--- config.mk ---
export PLATFORM = asap7
export DESIGN_NAME = reorder_buffer
export DESIGN_NICKNAME = d
export VERILOG_FILES = /design/src/rtl/reorder_buffer.sv
export SDC_FILE = /design/constraint.sdc
export NUM_CORES = 1
export LEC_CHECK = 0
export BUFFER_PORTS_ARGS = -buffer_cell BUFx2_ASAP7_75t_R
export CAP_MARGIN = 10
export CORE_ASPECT_RATIO = 2
export CORE_MARGIN = 2.5
export CORE_UTILIZATION = 40
export CORNER = BC
export CTS_CLUSTER_DIAMETER = 5
export DETAILED_ROUTE_END_ITERATION = 8
export GPL_ROUTABILITY_DRIVEN = 0
export HOLD_SLACK_MARGIN = 5.0
export PLACE_DENSITY = 0.61
export RECOVER_POWER = 100
export SYNTH_ARGS = -nofsm -noshare
export SYNTH_HDL_FRONTEND = slang
export SYNTH_SLANG_ARGS = --single-unit
export TNS_END_PERCENT = 5
--- constraint.sdc ---
# times in ps, capacitances in fF
create_clock -name clk -period 520 [get_ports clk]
set_clock_uncertainty 15 [all_clocks]
set_input_delay 26 -clock clk [delete_from_list [all_inputs] [get_ports clk]]
set_output_delay 26 -clock clk [all_outputs]
set_load 0.5 [all_outputs]
--- src/rtl/reorder_buffer.sv ---
// Reorder buffer: circular queue of in-flight instructions that retires results
// in program order and raises a one-cycle registered flush on a bad commit.
//
// Ports:
//   clk, rst        - clock; asynchronous active-high reset
//   alloc_*         - dispatch side: request, payload, ready, index of tail entry
//   wb_*            - execute writeback: entry index, value, mispredict, exception
//   commit_*        - retirement of the head entry (combinational)
//   flush           - registered pipeline flush, high for exactly one cycle
//   empty           - no occupied entries
module reorder_buffer #(
   parameter int DEPTH  = 16,
   parameter int PREG_W = 6,
   parameter int AREG_W = 5
) (
   input  logic                     clk,
   input  logic                     rst,
   input  logic                     alloc_valid,
   input  logic [AREG_W-1:0]        alloc_areg,
   input  logic [PREG_W-1:0]        alloc_preg,
   input  logic [PREG_W-1:0]        alloc_old_preg,
   output logic                     alloc_ready,
   output logic [$clog2(DEPTH)-1:0] alloc_idx,
   input  logic                     wb_valid,
   input  logic [$clog2(DEPTH)-1:0] wb_idx,
   input  logic [31:0]              wb_val,
   input  logic                     wb_mispred,
   input  logic                     wb_exception,
   output logic                     commit_valid,
   output logic [AREG_W-1:0]        commit_areg,
   output logic [PREG_W-1:0]        commit_preg,
   output logic [PREG_W-1:0]        commit_old_preg,
   output logic [31:0]              commit_val,
   output logic                     flush,
   output logic                     empty
);

   localparam int IDX_W = $clog2(DEPTH);
   localparam int CNT_W = IDX_W + 1;
   localparam logic [CNT_W-1:0] CNT_FULL = CNT_W'(DEPTH);

   logic [IDX_W-1:0] head_q, head_d;
   logic [IDX_W-1:0] tail_q, tail_d;
   logic [CNT_W-1:0] count_q, count_d;
   logic             flush_q, flush_d;

   logic [DEPTH-1:0] valid_q, valid_d;
   logic [DEPTH-1:0] done_q, done_d;
   logic [DEPTH-1:0] mispred_q, mispred_d;
   logic [DEPTH-1:0] exc_q, exc_d;

   logic [AREG_W-1:0] areg_q [DEPTH];
   logic [AREG_W-1:0] areg_d [DEPTH];
   logic [PREG_W-1:0] preg_q [DEPTH];
   logic [PREG_W-1:0] preg_d [DEPTH];
   logic [PREG_W-1:0] old_preg_q [DEPTH];
   logic [PREG_W-1:0] old_preg_d [DEPTH];
   logic [31:0]       val_q [DEPTH];
   logic [31:0]       val_d [DEPTH];

   logic do_alloc;
   logic do_wb;

   assign alloc_ready = (count_q != CNT_FULL) && !flush_q;
   assign alloc_idx   = tail_q;
   assign empty       = (count_q == '0);
   assign flush       = flush_q;

   // Commit looks only at registered done, so a writeback to the head
   // becomes visible to retirement one cycle later.
   assign commit_valid    = valid_q[head_q] && done_q[head_q] && !flush_q;
   assign commit_areg     = areg_q[head_q];
   assign commit_preg     = preg_q[head_q];
   assign commit_old_preg = old_preg_q[head_q];
   assign commit_val      = val_q[head_q];

   assign do_alloc = alloc_valid && alloc_ready;
   assign do_wb    = wb_valid && valid_q[wb_idx] && !flush_q;

   always_comb begin
      head_d     = head_q;
      tail_d     = tail_q;
      count_d    = count_q;
      flush_d    = 1'b0;
      valid_d    = valid_q;
      done_d     = done_q;
      mispred_d  = mispred_q;
      exc_d      = exc_q;
      areg_d     = areg_q;
      preg_d     = preg_q;
      old_preg_d = old_preg_q;
      val_d      = val_q;

      if (flush_q) begin
         head_d    = '0;
         tail_d    = '0;
         count_d   = '0;
         valid_d   = '0;
         done_d    = '0;
         mispred_d = '0;
         exc_d     = '0;
      end else begin
         if (do_wb) begin
            done_d[wb_idx]    = 1'b1;
            val_d[wb_idx]     = wb_val;
            mispred_d[wb_idx] = wb_mispred;
            exc_d[wb_idx]     = wb_exception;
         end

         if (commit_valid) begin
            valid_d[head_q] = 1'b0;
            head_d          = head_q + IDX_W'(1);
            flush_d         = mispred_q[head_q] | exc_q[head_q];
         end

         // Head and tail can only coincide when empty (no commit) or
         // full (no alloc), so these two writes never collide.
         if (do_alloc) begin
            valid_d[tail_q]    = 1'b1;
            done_d[tail_q]     = 1'b0;
            mispred_d[tail_q]  = 1'b0;
            exc_d[tail_q]      = 1'b0;
            areg_d[tail_q]     = alloc_areg;
            preg_d[tail_q]     = alloc_preg;
            old_preg_d[tail_q] = alloc_old_preg;
            tail_d             = tail_q + IDX_W'(1);
         end

         unique case ({do_alloc, commit_valid})
            2'b10:   count_d = count_q + CNT_W'(1);
            2'b01:   count_d = count_q - CNT_W'(1);
            default: count_d = count_q;
         endcase
      end
   end

   always_ff @(posedge clk or posedge rst) begin
      if (rst) begin
         head_q    <= '0;
         tail_q    <= '0;
         count_q   <= '0;
         flush_q   <= 1'b0;
         valid_q   <= '0;
         done_q    <= '0;
         mispred_q <= '0;
         exc_q     <= '0;
      end else begin
         head_q    <= head_d;
         tail_q    <= tail_d;
         count_q   <= count_d;
         flush_q   <= flush_d;
         valid_q   <= valid_d;
         done_q    <= done_d;
         mispred_q <= mispred_d;
         exc_q     <= exc_d;
      end
   end

   // Payload is qualified by the valid bits, so it carries no reset.
   always_ff @(posedge clk) begin
      areg_q     <= areg_d;
      preg_q     <= preg_d;
      old_preg_q <= old_preg_d;
      val_q      <= val_d;
   end

endmodule

==> results of run 1 <==
## cell usage in the layout (no fill, tap or decap), drive strengths merged, types with 3 or more instances in the layout
cell type | netlist | layout
AOI211 | 4 | 4
OAI21 | 38 | 38
OR3 | 113 | 113
DFFHQN | 784 | 784
OA21 | 72 | 72
AO31 | 3 | 3
TIEHI | 1 | 78
AND4 | 4 | 4
BUF | 437 | 609
NOR3 | 9 | 9
OA211 | 414 | 414
INV | 412 | 433
OR2 | 34 | 34
CKINVDC | 0 | 45
NOR2 | 716 | 716
AND5 | 15 | 15
NAND2 | 389 | 389
DFFASRHQN | 78 | 78
AO21 | 969 | 969
AND2 | 44 | 44
AOI21 | 6 | 6
AND3 | 234 | 234
## critical path, cell delays in order (launching register included)
cell         delay [ps]
DFFASRHQNx1          59
BUFx6f               33
BUFx3                42
NAND2x1              49
OA211x2              26
OR3x1                14
AND3x1               18
AO21x1               15
BUFx2                16
## kinds of logic after synthesis
kind of cell               after synthesis  share of synthesized area
buffers and inverters                  849                     0.0876
AOI/OAI and AO/OA                     1510                      0.247
adders and majority gates                2                   0.000683
DFF                                    862                      0.432
xor gates and xnor gates                 2                   0.000561
other                                    1                  0.0000732
and+or+nand+nor                       1562                      0.232
## stage by stage
step | hold slack [ps] | worst slack, ps | power (mW) | utilization | area [µm²]
after floorplan | 14.6 | 187 | 11.0 | - | 601
after global placement | 28.8 | 117 | 11.8 | 0.403 | 597
after detailed placement | 28.6 | 109 | 11.8 | 0.403 | 597
after CTS | 5.05 | 59.6 | 15.9 | 0.459 | 680
after global routing | 12.1 | 11.8 | 16.4 | 0.458 | 678
final | 16.6 | 8.86 | 15.9 | 0.458 | 678
## path summary, 6_finish.rpt
check | to | from | depth (start not counted)
worst max-delay path | commit_old_preg[3] | head_q[1] | 8
worst min-delay path | val_q[30] | wb_val[30] | 6
worst max register to register | count_q[3] | head_q[2] | 11
worst min register to register | old_preg_q[2] | old_preg_q[2] | 2
max in group asynchronous | mispred_q[8] | rst | 8
min in group asynchronous | count_q[0] | rst | 8
## metal layers
metal,global-route usage,part of all wire
M4,0.0153,0.073
M3,0.208,0.54
M6,0,0
M5,0.0171,0.019
M7,0,0
M2,0.190,0.36
## sequential cells by signal, summed over array words and instances (netlist names)
name        flops
flush           1
mispred_q      16
alloc_idx       4
done_q         16
valid_q        16
exc_q          16
areg_q         80
val_q         512
count_q         5
preg_q         96
old_preg_q     96
head_q          4
## what timing repair did
item                                    CTS  global route
hold buffers                            323             0
endpoints found under the setup margin    0             5
setup buffers                             0             0
endpoints found under the hold margin   873             0
resized for setup                         0             2
## cell type report
| type | count | area, µm² |
|---|---|---|
| multi-input combinational | 3076 | 286 |
| clock buffer | 102 | 40.7 |
| sequential | 862 | 258 |
| timing repair buffer | 507 | 37.8 |
| tie | 78 | 3.41 |
| clock inverter | 66 | 18.5 |
| inverter | 412 | 18.1 |
| tap | 503 | 14.7 |
| fill | 7328 | 802 |
## power breakdown
part	internal, mW	switching (mW)	total (mW)
Combinational	3.52	2.83	6.36
Sequential	4.71	0.901	5.62
Clock	2.52	1.41	3.93
Total	10.8	5.14	15.9
==> results.sh, run 1 <==
export IMPL_status="finished with violations"
export IMPL_violations="capacitance limit, slew limit"
export IMPL_yosysWarningCount=1
export IMPL_drt_iter0_drc=1042
export IMPL_ys_flop_type="DFFHQNx1"
export IMPL_hpwl_um=8630
export IMPL_final_layout_size_suffix_gt1_frac=0.245
export IMPL_crit_fanout=95
export IMPL_r2r_slack_ps=95
export IMPL_min_period_ps=511
export IMPL_fin_cells=5606
export IMPL_dieArea_um2=1930
export IMPL_totalWireLength_um=14900
export IMPL_antenna_left=0
export IMPL_netlist_area_um2=598
export IMPL_fmax_mhz=1960
export IMPL_syn_to_final_growth_pct=13.4
export IMPL_async_reset_ff_frac=0.0905
export IMPL_num_rows=201
export IMPL_total_leakage_power_nw=402
export IMPL_cts_tree="built"
export IMPL_synthTopCellsByArea="DFFHQNx1 38%, AO21x1 14%, NOR2x1 10%"
export IMPL_htreeDepth=3
export IMPL_post_synth_top_count_cell="AO21x1"
export IMPL_worstPathRequired_ps=479
export IMPL_finalSetupViolCount=0
export IMPL_clock_path_buffers=3
export IMPL_rsz0062_at_grt="no"
export IMPL_synth_seq_cells=862
export IMPL_worstSetupEndpointType="primary output"
export IMPL_tightest_slew_ps=392
export IMPL_cts_buffers=89
export IMPL_dr_wl_m3_um=8090
export IMPL_start_util=0.404
export IMPL_io_pins=116
export IMPL_track_usage=0.0901
export IMPL_firstDrtPassIters=4
export IMPL_peakVddDrop_mv=10.9
export IMPL_cp_data_arrival_time_ps=470
export IMPL_relSlewSlack=-0.226
export IMPL_start_kind="flip-flop"
export IMPL_drv_cap=3
export IMPL_powerDensity_nw_per_um2=23500
export IMPL_drt_m2_wl_um=5420
export IMPL_grt_max_degree=129
export IMPL_die_w_um=32.3
export IMPL_finalSetupTns_ps=0
export IMPL_grt_pass1_wl_um=22000
export IMPL_globalRouteOverflowTotal=0
export IMPL_hp_class="in -> reg"
export IMPL_wire_per_inst_um=2.65
export IMPL_synth_common_cells="969 x AO21x1, 784 x DFFHQNx1, 716 x NOR2x1, 414 x OA211x2, 410 x INVx1"
export IMPL_wl_m4_um=1080
export IMPL_path_clk_slew_ps=12
export IMPL_core_area_um2=1480
export IMPL_drc=0
export IMPL_clockRootBuffer="BUFx16f"
export IMPL_ys_types=38
export IMPL_antenna_cells=0
export IMPL_drv_slew=198
export IMPL_hold_viol_final=0
export IMPL_path_class="reg -> out"
export IMPL_synth_cells=4788
export IMPL_synth_top_area_share=0.383
export IMPL_vias_per_cell=7.50
export IMPL_clk_latency_ps=77
export IMPL_nets=5087
export IMPL_die_h_um=59.7
export IMPL_finalCritPeriodShare=0.983
export IMPL_seq_area_frac_synth=0.432
export IMPL_place_inst=5115
export IMPL_avgSynthCellArea_um2=0.125
export IMPL_cts_sinks=862
export IMPL_port_buffers=115
export IMPL_yosysTopAreaCell="DFFHQNx1"
export IMPL_first_global_vias=38100
export IMPL_vias=42100
No activity file was read; power rests on OpenSTA's default activity.
==> run 2, diff against run 1 <==
--- a/config.mk
+++ b/config.mk
@@ -5,7 +5,6 @@
 export SDC_FILE = /design/constraint.sdc
 export NUM_CORES = 1
 export LEC_CHECK = 0
-export BUFFER_PORTS_ARGS = -buffer_cell BUFx2_ASAP7_75t_R
 export CAP_MARGIN = 10
 export CORE_ASPECT_RATIO = 2
 export CORE_MARGIN = 2.5
@@ -13,9 +12,9 @@
 export CORNER = BC
 export CTS_CLUSTER_DIAMETER = 5
 export DETAILED_ROUTE_END_ITERATION = 8
+export DONT_BUFFER_PORTS = 1
 export GPL_ROUTABILITY_DRIVEN = 0
 export HOLD_SLACK_MARGIN = 5.0
-export PLACE_DENSITY = 0.61
 export RECOVER_POWER = 100
 export SYNTH_ARGS = -nofsm -noshare
 export SYNTH_HDL_FRONTEND = slang
==> run 2 against run 1 <==
  * The flow now finishes without violations
  * Critical path depth fell by 1
  * Total power down 0.89%
  * Sequential cell count unchanged
  * Core utilization is 0.34 points lower
  * Register-to-register slack worse by 39 ps
  * Sequential power hardly changed
  * Via count fell by 1.2%
  * Routed wire length is 0.26% higher
  * Cell area is 0.75% lower
==> results.sh, run 2 (synthesis results as in run 1) <==
export IMPL_num_rows=201
export IMPL_rsz0062_at_grt="no"
export IMPL_die_w_um=32.3
export IMPL_layout_common_cells="969 x AO21x1, 784 x DFFHQNx1, 716 x NOR2x1"
export IMPL_clkPwrFrac=0.247
export IMPL_n_fill_cell=7264
export IMPL_crit_start="head_q[1]"
export IMPL_path_delay_family="buffers and inverters"
export IMPL_cts_hold_buffers=431
export IMPL_min_period_ps=491
export IMPL_start_kind="flip-flop"
export IMPL_clk_latency_ps=77
export IMPL_hold_viol_final=0
export IMPL_drt_m2_wl_um=5330
export IMPL_antenna_left=0
export IMPL_relSlewSlack=0.0922
export IMPL_wire_per_inst_um=2.67
export IMPL_share_comb_of_total_power=0.396
export IMPL_finalSetupViolCount=0
export IMPL_track_usage=0.0903
export IMPL_drt_iter0_drc=942
export IMPL_fmax_mhz=2030
export IMPL_die_h_um=59.7
export IMPL_finalSetupTns_ps=0
export IMPL_busiest_layer="M3"
export IMPL_cp_data_arrival_time_ps=450
export IMPL_drv_slew=0
export IMPL_grt_max_degree=123
export IMPL_largest_reg_flops=512
export IMPL_m4_usage=0.0231
export IMPL_syn_to_final_growth_pct=12.5
export IMPL_cts_sinks=862
export IMPL_crit_fanout=100
export IMPL_grt_pass1_wl_um=22000
export IMPL_largestRegisters="val_q: 512 flops, old_preg_q: 96 flops, preg_q: 96 flops"
export IMPL_p_int_mw=10.7
export IMPL_start_util=0.404
export IMPL_drc=0
export IMPL_ctsResizeCount=0
export IMPL_total_leakage_power_nw=402
export IMPL_drv_cap=0
export IMPL_worstPathBufferInverterCount=2
export IMPL_path_class="reg -> out"
export IMPL_final_common_cell="AO21x1"
export IMPL_hp_class="in -> reg"
export IMPL_slowest_delay_ps=64
export IMPL_setup_ws_ps=28.5
export IMPL_cts_tree="built"
export IMPL_min_delay_start="wb_val[20]"
export IMPL_clockRootBuffer="BUFx16f"
export IMPL_cts_buffers=87
export IMPL_m3_usage=0.206
export IMPL_vias_per_cell=7.44
export IMPL_powerDensity_nw_per_um2=23400
export IMPL_wl_m4_um=1190
export IMPL_dr_wl_m3_um=8030
export IMPL_regArea_um2=258
export IMPL_clock_path_buffers=3
export IMPL_power_share_sequential=0.357
export IMPL_top_register="val_q"
export IMPL_path_cells="BUFx2, BUFx6f, NAND2x1, OA211x2, OR3x1, AND3x1, AO21x1"
export IMPL_first_global_vias=38000
export IMPL_path_clk_slew_ps=12
export IMPL_finalCritPeriodShare=0.945
export IMPL_htreeDepth=3
export IMPL_tightest_slew_ps=291
export IMPL_worstPathRequired_ps=479
export IMPL_firstDrtPassIters=4
export IMPL_core_area_um2=1480
export IMPL_worstSetupEndpointType="primary output"
export IMPL_r2r_start="head_q[2]"
export IMPL_dieArea_um2=1930
export IMPL_totalWireLength_um=14900
export IMPL_nets=5072
export IMPL_use_m2=0.185
export IMPL_hpwl_um=8580
export IMPL_io_pins=116
export IMPL_globalRouteOverflowTotal=0
export IMPL_multi_input_area_um2=286
export IMPL_peakVddDrop_mv=10.9
export IMPL_crit_slowest_cell="BUFx2"
export IMPL_netSwitchingPower_mw=5.01
export IMPL_vias=41600
export IMPL_place_ws_ps=136
export IMPL_antenna_cells=0
export IMPL_port_buffers=0
export IMPL_status="completed"
export IMPL_postCtsSetupBuffers=0
export IMPL_swShare=0.318
export IMPL_final_layout_size_suffix_gt1_frac=0.243
-- run 2: final cells by class --
class | count | area share
multi-input cells | 3076 | 0.426
clock inverters | 58 | 0.0180
inverters | 412 | 0.0270
flip-flops and latches | 862 | 0.384
clock buffers | 105 | 0.0632
well taps | 503 | 0.0218
tie cells | 78 | 0.00507
repair buffers | 494 | 0.0553
-- run 2: worst paths after layout --
check	end	slack, ps	depth (start not counted)
worst max-delay path	commit_val[15]	29	7
worst min register to register	old_preg_q[50]	30	2
max in group asynchronous	exc_q[1]	412	7
min in group asynchronous	done_q[10]	25	7
worst max register to register	count_q[3]	56	11
worst min-delay path	val_q[500]	18	6
-- run 2: routing by layer --
metal / up-vias / part of all wire
M6: 2 / 0
M1: 16300 / -
M7: - / 0.00047
M5: 2 / 0.024
M2: 23300 / 0.36
M3: 1757 / 0.54
M4: 230 / 0.080
-- run 2: through the flow --
stage / util / power (mW) / hold slack [ps] / instance area, µm² / std cells
floorplan: - / 11.0 / 14.6 / 601 / 4865
global placement: 0.397 / 11.6 / 16.2 / 588 / 4993
detailed placement: 0.397 / 11.6 / 16.2 / 588 / 4993
CTS: 0.456 / 15.7 / 5.24 / 674 / 5587
global route: 0.454 / 16.2 / 13.0 / 672 / 5588
finish: 0.454 / 15.8 / 18.2 / 672 / 5588
-- run 2: power groups by stage --
stage	logic, mW	clock network, mW	registers, mW
after floorplan	5.40	0	5.62
after global placement	5.87	0	5.70
after detailed placement	5.90	0	5.71
after CTS	6.19	3.91	5.64
after global routing	6.55	4.00	5.70
final	6.24	3.89	5.63
-- run 2: tightest hold or removal path, stage by stage --
cell	delay (ps)
BUFx2	11
BUFx2	13
BUFx2	13
BUFx2	14
BUFx2	24
AO21x1	21
==> run 3, diff against run 2 <==
==> constraint.sdc (replaced) <==
# times in ps, capacitances in fF
create_clock -name clk -period 495 [get_ports clk]
set_clock_uncertainty 15 [all_clocks]
set_input_delay 24.75 -clock clk [delete_from_list [all_inputs] [get_ports clk]]
set_output_delay 24.75 -clock clk [all_outputs]
set_load 0.5 [all_outputs]
==> run 3 against run 2 <==
  * Via count rose by 2.4%
  * Die area unchanged
  * Critical endpoint is now commit_val[17]
  * Non-clock buffer count up 105
  * Core utilization increased by 0.51 points
==> results.sh, run 3 (synthesis results as in run 1) <==
export IMPL_status="completed"
export IMPL_antenna_left=0
export IMPL_io_pins=116
export IMPL_cp_data_arrival_time_ps=454
export IMPL_clock_path_buffers=3
export IMPL_clkPwrFrac=0.249
export IMPL_total_power_mw=16.6
export IMPL_port_buffers=0
export IMPL_finalCritPeriodShare=0.997
export IMPL_dr_wl_m3_um=8280
export IMPL_place_inst=5000
export IMPL_die_h_um=59.7
export IMPL_largestRegisters="val_q: 512 flops, old_preg_q: 96 flops, preg_q: 96 flops"
export IMPL_hp_class="in -> reg"
export IMPL_grt_max_degree=111
export IMPL_vias=42600
export IMPL_firstDrtPassIters=4
export IMPL_start_util=0.404
export IMPL_grt_pass1_wl_um=22700
export IMPL_wl_m4_um=1200
export IMPL_vias_per_cell=7.48
export IMPL_start_kind="flip-flop"
export IMPL_cts_buffers=87
export IMPL_hpwl_um=8810
export IMPL_path_cells="BUFx6f, BUFx3, BUFx3, NAND2x1, OA211x2, OR3x1, AND3x1, AO21x1"
export IMPL_cts_sinks=862
export IMPL_ctsResizeCount=0
export IMPL_worstPathRequired_ps=455
export IMPL_drt_m2_wl_um=5490
export IMPL_p_int_mw=11.4
export IMPL_htreeDepth=3
export IMPL_fmax_mhz=2030
export IMPL_relSlewSlack=0.0261
export IMPL_crit_fanout=71
export IMPL_syn_to_final_growth_pct=13.8
export IMPL_r2r_cells=9
export IMPL_share_comb_of_total_power=0.395
export IMPL_nets=5177
export IMPL_globalRouteOverflowTotal=0
export IMPL_core_area_um2=1480
export IMPL_r2r_slack_ps=30
export IMPL_crit_slowest_cell="BUFx3"
export IMPL_cts_hold_buffers=529
export IMPL_peakVddDrop_mv=13.1
export IMPL_drv_cap=0
export IMPL_num_rows=201
export IMPL_tightest_slew_ps=312
export IMPL_drc=0
export IMPL_netSwitchingPower_mw=5.25
export IMPL_rr_endpoint="count_q[2]"
export IMPL_wire_per_inst_um=2.69
export IMPL_path_clk_slew_ps=13
export IMPL_endpoint="commit_val[17]"
export IMPL_placed_cell_area_um2=589
export IMPL_fin_util=0.459
export IMPL_top_register="val_q"
export IMPL_cts_tree="built"
export IMPL_clockRootBuffer="BUFx16f"
export IMPL_largest_reg_flops=512
export IMPL_drt_iter0_drc=1007
export IMPL_drv_slew=0
export IMPL_powerDensity_nw_per_um2=24400
export IMPL_hold_viol_final=0
export IMPL_antenna_cells=0
export IMPL_finalSetupTns_ps=0
export IMPL_layout_common_cells="969 x AO21x1, 784 x DFFHQNx1, 716 x NOR2x1"
export IMPL_first_global_vias=38600
export IMPL_rsz0062_at_grt="no"
export IMPL_r2r_start="head_q[0]"
export IMPL_track_usage=0.0932
export IMPL_postCtsSetupBuffers=0
export IMPL_swShare=0.316
export IMPL_fin_cells=5691
export IMPL_total_leakage_power_nw=408
export IMPL_min_period_ps=494
export IMPL_worstSetupEndpointType="primary output"
export IMPL_clk_latency_ps=81
export IMPL_slowest_delay_ps=50
export IMPL_power_share_sequential=0.356
export IMPL_totalWireLength_um=15300
export IMPL_final_common_cell="AO21x1"
export IMPL_crit_top_cell="BUFx3"
export IMPL_path_class="reg -> out"
export IMPL_crit_start="head_q[1]"
export IMPL_dieArea_um2=1930
export IMPL_final_layout_size_suffix_gt1_frac=0.258
export IMPL_finalSetupViolCount=0
export IMPL_finalInstanceArea_um2=680
export IMPL_die_w_um=32.3
run 3: changes by cell type in the layout (fill, tap and decap cells not counted), moves of 2 or more:
| cell | previous run | this run |
|---|---|---|
| BUFx2 | 470 | 569 |
| BUFx24 | 88 | 97 |
| BUFx16f | 10 | 2 |
| BUFx3 | 17 | 23 |
| BUFx4f | 2 | 7 |
| INVx6 | 12 | 7 |
| CKINVDCx5p33 | 11 | 7 |
| CKINVDCx14 | 0 | 3 |
| CKINVDCx9p33 | 3 | 0 |
| INVx5 | 12 | 9 |
| CKINVDCx10 | 0 | 2 |
run 3: how the worst min path moves through the flow:
stage / slack [ps] / endpoint / startpoint / cells after the start
CTS: 5 / old_preg_q[41] / alloc_old_preg[5] / 7
global route: 17 / preg_q[90] / alloc_preg[0] / 7
detailed placement: 15 / val_q[166] / wb_val[6] / 1
global placement: 15 / val_q[15] / wb_val[15] / 1
finish: 23 / preg_q[90] / alloc_preg[0] / 7
floorplan: 13 / val_q[384] / wb_val[0] / 1
run 3: final cells by class:
type	count	area [µm²]
sequential	862	258
timing repair buffer	599	45.0
multi-input combinational	3076	286
clock buffer	113	44.6
tie	78	3.41
clock inverter	48	9.83
inverter	412	18.1
fill	7277	800
tap	503	14.7
run 3: metal layers:
layer / share of wire / GRT usage / vias to the layer above
M1: - / - / 16500
M2: 0.36 / 0.194 / 23900
M3: 0.54 / 0.214 / 1894
M4: 0.079 / 0.0215 / 230
M5: 0.023 / 0.0172 / 2
M6: 0 / 0.0000319 / 2
M7: 0.00052 / 0.000427 / -
run 3: stage by stage:
| step | worst slack (ps) | hold WS (ps) |
|---|---|---|
| after floorplan | 162 | 13.3 |
| after global placement | 96.3 | 15.0 |
| after detailed placement | 92.8 | 15.1 |
| after CTS | 31.0 | 5.01 |
| after global routing | 11.3 | 16.6 |
| final | 1.29 | 23.3 |
run 3: power groups by stage:
| stage | registers [mW] | clock network (mW) | logic (mW) |
|---|---|---|---|
| final | 5.91 | 4.14 | 6.57 |
| after global routing | 5.98 | 4.27 | 6.89 |
| after CTS | 5.91 | 4.17 | 6.54 |
| after detailed placement | 5.99 | 0 | 6.20 |
| after global placement | 5.99 | 0 | 6.18 |
| after floorplan | 5.90 | 0 | 5.67 |
run 3: critical path, delay by kind of cell, from the launching register on:
family / cells / cell delay, ps
buffers and inverters: 3 / 121
AO/OA/AOI/OAI: 2 / 38
AND/OR/NAND/NOR: 3 / 70
flip-flops: 1 / 45
